==> src/rtl/note_synth.sv <==
// Square-wave note generator: plays one latched pitch for a latched duration,
// then pulses done. A start/busy/done handshake lets notes chain back-to-back.
module note_synth #(
    parameter int CLK_HZ      = 100_000_000,
    parameter int TICK_CYCLES = 6_250_000
) (
    input  logic       i_clk,
    input  logic       i_rst,
    input  logic       i_en,
    input  logic       i_start,
    input  logic [2:0] i_octave,
    input  logic [2:0] i_note,
    input  logic [3:0] i_length,
    input  logic [2:0] i_tempo,
    output logic       o_busy,
    output logic       o_done,
    output logic       o_buzzer
);

    typedef enum logic [1:0] {S_IDLE, S_PLAY, S_DONE} state_t;

    state_t      r_state;
    logic [23:0] r_phase;
    logic [31:0] r_tick;
    logic [23:0] r_half;
    logic [31:0] r_dur;
    logic        r_rest;
    logic        r_busy;
    logic        r_done;
    logic        r_buzzer;

    state_t      w_next;
    logic [23:0] w_base;
    logic [23:0] w_half_in;
    logic [31:0] w_dur_in;
    logic [23:0] w_phase_nx;
    logic [31:0] w_tick_nx;
    logic        w_buzz_nx;
    logic        w_accept;
    logic        w_wrap;

    // Octave-4 half-periods, resolved at elaboration.
    always_comb begin
        case (i_note)
            3'd1:    w_base = 24'(CLK_HZ / (2 * 262));
            3'd2:    w_base = 24'(CLK_HZ / (2 * 294));
            3'd3:    w_base = 24'(CLK_HZ / (2 * 330));
            3'd4:    w_base = 24'(CLK_HZ / (2 * 349));
            3'd5:    w_base = 24'(CLK_HZ / (2 * 392));
            3'd6:    w_base = 24'(CLK_HZ / (2 * 440));
            3'd7:    w_base = 24'(CLK_HZ / (2 * 494));
            default: w_base = 24'd0;
        endcase
    end

    assign w_half_in = (i_octave < 3'd4) ? (w_base << (3'd4 - i_octave))
                                         : (w_base >> (i_octave - 3'd4));
    assign w_dur_in  = 32'(i_length) * (32'(i_tempo) + 32'd1) * 32'(TICK_CYCLES);
    assign w_wrap    = (r_phase == r_half - 24'd1);

    // DONE accepts a new start like IDLE so a sequencer can chain notes
    // with only the single silent DONE cycle between them.
    always_comb begin
        w_next     = r_state;
        w_phase_nx = r_phase;
        w_tick_nx  = r_tick;
        w_buzz_nx  = 1'b0;
        w_accept   = 1'b0;
        case (r_state)
            S_IDLE, S_DONE: begin
                w_next = S_IDLE;
                if (i_start) begin
                    w_accept   = 1'b1;
                    w_next     = (w_dur_in == 32'd0) ? S_DONE : S_PLAY;
                    w_phase_nx = 24'd0;
                    w_tick_nx  = 32'd0;
                end
            end
            S_PLAY: begin
                w_tick_nx  = r_tick + 32'd1;
                w_phase_nx = w_wrap ? 24'd0 : r_phase + 24'd1;
                w_buzz_nx  = (w_wrap && !r_rest) ? ~r_buzzer : r_buzzer;
                if (r_tick == r_dur - 32'd1) begin
                    w_next    = S_DONE;
                    w_buzz_nx = 1'b0;
                end
            end
            default: w_next = S_IDLE;
        endcase
        if (!i_en) begin
            w_next    = S_IDLE;
            w_buzz_nx = 1'b0;
            w_accept  = 1'b0;
        end
    end

    always_ff @(posedge i_clk) begin
        if (i_rst) begin
            r_state  <= S_IDLE;
            r_phase  <= 24'd0;
            r_tick   <= 32'd0;
            r_half   <= 24'd0;
            r_dur    <= 32'd0;
            r_rest   <= 1'b0;
            r_busy   <= 1'b0;
            r_done   <= 1'b0;
            r_buzzer <= 1'b0;
        end else begin
            r_state  <= w_next;
            r_phase  <= w_phase_nx;
            r_tick   <= w_tick_nx;
            r_buzzer <= w_buzz_nx;
            r_busy   <= (w_next != S_IDLE);
            r_done   <= (w_next == S_DONE);
            if (w_accept) begin
                r_half <= w_half_in;
                r_dur  <= w_dur_in;
                r_rest <= (i_note == 3'd0);
            end
        end
    end

    assign o_busy   = r_busy;
    assign o_done   = r_done;
    assign o_buzzer = r_buzzer;

endmodule

==> config.mk <==
export PLATFORM = asap7
export DESIGN_NAME = note_synth
export DESIGN_NICKNAME = d
export VERILOG_FILES = /design/src/rtl/note_synth.sv
export SDC_FILE = /design/constraint.sdc
export NUM_CORES = 1
export LEC_CHECK = 0
export ABC_AREA = 1
export BUFFER_PORTS_ARGS = -buffer_cell BUFx2_ASAP7_75t_R
export CORE_MARGIN = 1
export CORE_UTILIZATION = 37
export CORNER = BC
export CTS_CLUSTER_SIZE = 25
export DETAILED_ROUTE_END_ITERATION = 8
export GPL_ROUTABILITY_DRIVEN = 0
export MAX_ROUTING_LAYER = M5
export PLACE_DENSITY_LB_ADDON = 0.08
export SYNTH_ARGS = -nofsm -noshare
export SYNTH_HDL_FRONTEND = slang
export SYNTH_SLANG_ARGS = --single-unit
==> constraint.sdc <==
# times in ps, capacitances in fF
create_clock -name i_clk -period 1450 [get_ports i_clk]
set_input_delay 217.5 -clock i_clk [delete_from_list [all_inputs] [get_ports i_clk]]
set_output_delay 217.5 -clock i_clk [all_outputs]
set_load 5 [all_outputs]
==> results of run 1 <==
[worst max-delay path by stage]
stage | to | cells after the start | slack (ps)
floorplan | r_dur[19] | 25 | 593
finish | r_dur[25] | 24 | 541
global route | r_dur[25] | 24 | 510
detailed placement | r_dur[25] | 25 | 478
global placement | r_dur[25] | 24 | 494
CTS | r_dur[25] | 25 | 538
[power by group]
| part | switching, W | total, W | internal, W |
|---|---|---|---|
| logic | 0.000328 | 0.000628 | 0.000299 |
| clock network | 0.0000397 | 0.0000776 | 0.0000378 |
| registers | 0.00000987 | 0.000135 | 0.000125 |
| total | 0.000378 | 0.000840 | 0.000462 |
[worst max-delay path: cells and delay by family]
family	cells	cell delay, ps
AND/OR/NAND/NOR	10	185
AO/OA/AOI/OAI	3	38
adder cells (fa/ha/maj)	4	306
buffers and inverters	4	111
XOR/XNOR	3	86
[metrics by stage]
| stage | power [W] | setup WS, ps | utilization [%] | hold slack, ps |
|---|---|---|---|---|
| floorplan | 0.0007254 | 593.2 | - | 38.56 |
| CTS | 0.0008476 | 537.6 | 38.78 | 43.80 |
| global route | 0.0008779 | 509.5 | 38.78 | 44.64 |
| global placement | 0.0007714 | 493.6 | 38.20 | 43.11 |
| finish | 0.0008404 | 541.0 | 38.78 | 43.21 |
| detailed placement | 0.0007729 | 477.7 | 38.26 | 43.14 |
[cell families after synthesis]
group,count (synthesis)
XOR/XNOR,142
flip-flops,109
AO/OA/AOI/OAI,350
buffers and inverters,290
AND/OR/NAND/NOR,491
adder cells (fa/ha/maj),27
[per-layer routing]
| metal | vias up | global-route usage, % |
|---|---|---|
| M1 | 4427 | - |
| M2 | 5719 | 19.76 |
| M3 | 204 | 13.57 |
| M4 | 20 | 0.6795 |
| M5 | 0 | 1.528 |
| M6 | 0 | - |
| M7 | - | - |
[registers in the layout, indices dropped and copies added (netlist names)]
register  cells
r_tick       32
r_half       22
r_dur        26
r_rest        1
r_phase      24
r_state       2
o_buzzer      1
o_busy        1
[cell type report]
class	instances	area, um2
sequential	109	31.78
multi-input combinational	1010	113.7
fill	2167	260.5
inverter	243	10.79
tap	152	4.432
clock inverter	1	0.07290
clock buffer	15	2.129
timing repair buffer	25	2.085
[cells in the final DEF, fill, tap and decap left out, drive strengths merged, types with 4 or more instances in the layout]
| cell type | synthesis | layout |
|---|---|---|
| OA21 | 44 | 44 |
| AO32 | 16 | 16 |
| DFFHQN | 109 | 109 |
| OAI21 | 53 | 53 |
| NOR3 | 15 | 15 |
| AO21 | 96 | 96 |
| NAND2 | 166 | 166 |
| OA211 | 21 | 21 |
| BUF | 47 | 40 |
| AND4 | 11 | 11 |
| AND3 | 48 | 48 |
| INV | 243 | 244 |
| AOI21 | 92 | 92 |
| FA | 26 | 26 |
| OR4 | 5 | 5 |
| XNOR2 | 10 | 10 |
| NAND3 | 30 | 30 |
| XOR2 | 132 | 132 |
| AO22 | 13 | 13 |
| NOR2 | 142 | 142 |
| AOI22 | 4 | 4 |
| AOI211 | 4 | 4 |
| AND2 | 71 | 71 |
==> impl_metrics.toml, run 1 <==
[clocking]
postCtsSetupBuffers = 0
clock-root-buffer = "BUFx4"
clock_latency_ps = 53
cts_buffers = 9
cts-resized-gates = 0
cts_sinks = 109
cts-htree-levels = 3
hold_buffers = 0
cts_tree = "done"
cts.clk_slew.worst_paths_ps = 23
clock_path_buffers = 2

[run_status]
status = "finished, final reports clean"

[critical_path]
cp-start-kind = "input pin"
end_kind = "flop"
ff2ff_path_depth = 21
arrival_ps = 950
crit_path_top_delay_cell = "FAx1"
r2r-start = "r_half[1]"
reg2reg_to = "r_phase[11]"
startpoint = "i_tempo[0]"
r2r_setup_slack_ps = 975
slowest_delay_ps = 102
crit_top_cell = "NOR2x1"
crit_chain = "BUFx2 > NAND2x2 > NOR2x1 > NOR2x1 > NOR2x1 > AND2x2 > FAx1 > INVx1 > FAx1 > INVx1 > FAx1 > NOR2x1 > INVx1 > AND2x2 > AO21x1 > XOR2x2 > FAx1 > XNOR2x2 > NOR2x1 > AO21x1 > AND3x1 > NOR2x1 > XOR2x2 > AOI21x1"
critPathKind = "input pin to flop"
required_ps = 1491
crit_fanout = 8

[die]
ioPinCount = 20
start_util_pct = 37.58
dieArea_um2 = 519.3
core_um2 = 425.5
rows = 76
die_w_um = 22.79
die_y_um = 22.79

[worst_hold_path]
hold_path_class = "flop to flop"
hold_end = "r_dur[8]"
hp-start = "r_dur[8]"
hold-path-cell-count = 1

[placement]
numPortBuffers = 19
dp_hpwl_mm = 2.404
placed_cells = 1539
dpl_cell_area_um2 = 162.8

[synth]
synth-adder-area-share_pct = 3.401
synthTopCellsByArea = "DFFHQNx1 (20%), XOR2x2 (13%), NAND2x1 (8.8%)"
syn_avg_cell_area_um2 = 0.1135
seq_area_frac_synth_pct = 19.88
ys_warn_count = 1
synth_area_um2 = 159.9
async_flop_share_pct = 0
ys_types = 41
yosys.area_share.simple_pct = 29.54
yosysMostFrequentCell = "INVx1"
synth_commonest_cells = "INVx1 (235), NAND2x1 (160), NOR2x1 (136), XOR2x2 (131), DFFHQNx1 (109)"
synth_xor_area_share_pct = 14.25
synth_fp_nets = 1452
yosysTopAreaCellShare_pct = 19.88
postSynthCellCount = 1409
synth_comb_area_leader = "simple AND/OR/NAND/NOR gates"
ys.flop_type = "DFFHQNx1"
synth-seq-cells = 109
synth_compound_area_share_pct = 23.92
synth_largest_area_cell = "DFFHQNx1"

[finish]
area_growth_pct = 3.182
drive_gt1_share_pct = 24.45
num_antenna_cells = 0
layoutNonFillerInstCount = 1555
finalInstanceArea_um2 = 165.0
nets = 1441

[drt]
postRouteAntennaNets = 0
via_count = 10370
first_pass_iters = 4
m3_length_mm = 1.350
routed-wl-m4_um = 82
wl_m2_mm = 1.533
wire_per_inst_um = 1.932
drc = 0
top_layer_used = "M5"
drtIter0Drc = 158
vias_per_cell = 6.669
finalWirelength_mm = 3.004

[timing]
slew_headroom_pct = 51.31
setup_tns_ps = 0
worstMarginPinSlew_ps = 155.8
finalCritPeriodShare_pct = 62.69
hold_violations = 0
fin_crit_ps = 909.0
setup_viol = 0
rsz0062_at_grt = "no"
skew_ps = 4.641
fmaxAchievable_mhz = 1100
drv_slew = 0

[global_routing]
grt_first_pass_wirelength_mm = 4.880
grt_use_total_pct = 9.486
gr-total-overflow = 0
grt_pass1_vias = 9708
grt_max_degree = 55

[power_and_ir_drop]
leakage_nw = 109.0
powerDensity_mw_per_mm2 = 5093
peakVddDrop_v = 0.001749

[flow_run]
max-cap-violations = 0
(Power assumes the default switching activity.)
==> run 2: changes to the inputs <==
clock period = 745 ps   (was 1450 ps; I/O delays follow)
==> run 2 against run 1 <==
Worst setup slack got worse by 510 ps. Clock skew increased by 0.10 ps. Cell area increased by 0.88%. Flip-flop and latch count unchanged. Power increased by 96%. Core utilization increased by 0.34 points. Critical path type unchanged. Global-route usage increased by 0.22 points. First-iteration DRC count increased by 13%. Routed wire length increased by 2.3%. Sequential share of layout area decreased by 0.17 points. Register-to-register slack got worse by 710 ps.
==> impl_metrics.toml, run 2 (same netlist as run 1, synthesis figures left out) <==
[critical_path]
arrival_ps = 757
end_kind = "flop"
r2r-start = "r_half[0]"
cp-start-kind = "input pin"
reg2reg_to = "r_phase[11]"
required_ps = 789
crit_end = "r_dur[19]"
critPathKind = "input pin to flop"
crit_fanout = 6
ff2ff_path_depth = 21
r2r_setup_slack_ps = 268
startpoint = "i_tempo[0]"

[clocking]
cts_tree = "done"
postCtsSetupBuffers = 0
cts_sinks = 109
cts.clk_slew.worst_paths_ps = 24
hold_buffers = 0
cts-htree-levels = 3
cts-resized-gates = 0
clock_path_buffers = 2
cts_buffers = 9
clock-root-buffer = "BUFx4"
clock_latency_ps = 53

[finish]
final_cell_mix = "INVx1 (233), NAND2x1 (160), NOR2x1 (136), XOR2x2 (131), DFFHQNx1 (109)"
reg_top3 = "r_tick (32), r_dur (26), r_phase (24)"
num_antenna_cells = 0
nets = 1452
regMostFlops = "r_tick"
drive_gt1_share_pct = 25.18
area_growth_pct = 4.094
layout_commonest_cell = "INVx1"
largest_reg_flops = 32

[global_routing]
grt_max_degree = 46
grt_pass1_vias = 9727
gr-total-overflow = 0
grt_first_pass_wirelength_mm = 4.970
grt_use_total_pct = 9.704

[timing]
hold_violations = 0
fin_crit_ps = 713.0
worstMarginPinSlew_ps = 180.1
drv_slew = 0
setup_tns_ps = 0
rsz0062_at_grt = "no"
fmaxAchievable_mhz = 1403
skew_ps = 4.745
setup_viol = 0
slew_headroom_pct = 43.72
finalCritPeriodShare_pct = 95.70

[die]
die_w_um = 22.79
start_util_pct = 37.58
core_um2 = 425.5
rows = 76
ioPinCount = 20
die_y_um = 22.79
dieArea_um2 = 519.3

[placement]
numPortBuffers = 19
dp_hpwl_mm = 2.458

[worst_hold_path]
hold_path_class = "flop to flop"

[power_and_ir_drop]
peakVddDrop_v = 0.003330
powerDensity_mw_per_mm2 = 9883
finalPower_w = 0.001645
leakage_nw = 110.3

[drt]
via_count = 10420
finalWirelength_mm = 3.074
wire_per_inst_um = 1.963
vias_per_cell = 6.651
drc = 0
postRouteAntennaNets = 0
first_pass_iters = 3
drtIter0Drc = 178

[run_status]
status = "finished, final reports clean"

[flow_run]
max-cap-violations = 0
run 2: cell count changes in the layout (fill, tap and decap cells not counted), sizes merged:
cell / before / now
BUF: 40 / 50
CKINVDC: 0 / 1
run 2: report_power, final:
part           switching (W)  internal (W)
registers          0.0000187      0.000244
clock network      0.0000809     0.0000748
logic               0.000637      0.000590
run 2: per-layer routing:
| layer | vias to the layer above | part of all wire [%] | global-route usage [%] | wire length [um] |
|---|---|---|---|---|
| M3 | 181 | 44 | 13.61 | 1367 |
| M4 | 20 | 3.0 | 0.8757 | 91 |
| M7 | - | 0 | - | 0 |
| M5 | 0 | 1.1 | 1.395 | 34 |
| M1 | 4451 | - | - | - |
| M2 | 5764 | 51 | 20.52 | 1581 |
| M6 | 0 | 0 | - | 0 |
run 2: critical path: stages:
cell     delay [ps]
BUFx2            19
NAND2x2          17
NOR2x1           18
OAI21x1          16
NAND2x1           9
XOR2x2           27
FAx1             48
INVx1            19
FAx1             31
FAx1             71
INVx1            39
NOR2x1           25
INVx2            14
AND2x4           21
OAI21x1          19
NOR2x2           16
OAI21x1          14
AOI21x1          18
NOR2x1           18
FAx1             73
NAND2x1          26
NAND2x1           8
AO21x1           19
AO21x1           18
XOR2x2           23
OA21x2           15
run 2: cell type report:
class,count,area [um2]
fill,2256,259.0
multi-input combinational,1010,113.8
sequential,109,31.78
inverter,243,10.82
tap,152,4.432
timing repair buffer,36,3.164
clock buffer,14,2.100
clock inverter,2,0.3937
run 2: worst min path at each step:
| stage | start | to | slack [ps] | cells after the start |
|---|---|---|---|---|
| floorplan | r_dur[8] | r_dur[8] | 39 | 1 |
| global placement | r_dur[8] | r_dur[8] | 42 | 1 |
| detailed placement | r_dur[8] | r_dur[8] | 42 | 1 |
| CTS | r_dur[8] | r_dur[8] | 43 | 1 |
| global route | r_dur[8] | r_dur[8] | 44 | 1 |
| finish | r_dur[8] | r_dur[8] | 43 | 1 |
run 2: metrics by stage:
stage	utilization [%]	hold WS (ps)	setup WS [ps]	cells	area (um2)
after floorplan	-	38.56	1.865	1409	160.0
after global placement	38.46	42.19	-20.86	1549	163.6
after detailed placement	38.53	42.34	-31.07	1550	164.0
after CTS	39.12	43.07	30.21	1566	166.5
after global routing	39.12	44.17	5.465	1566	166.5
final	39.12	43.39	32.03	1566	166.5
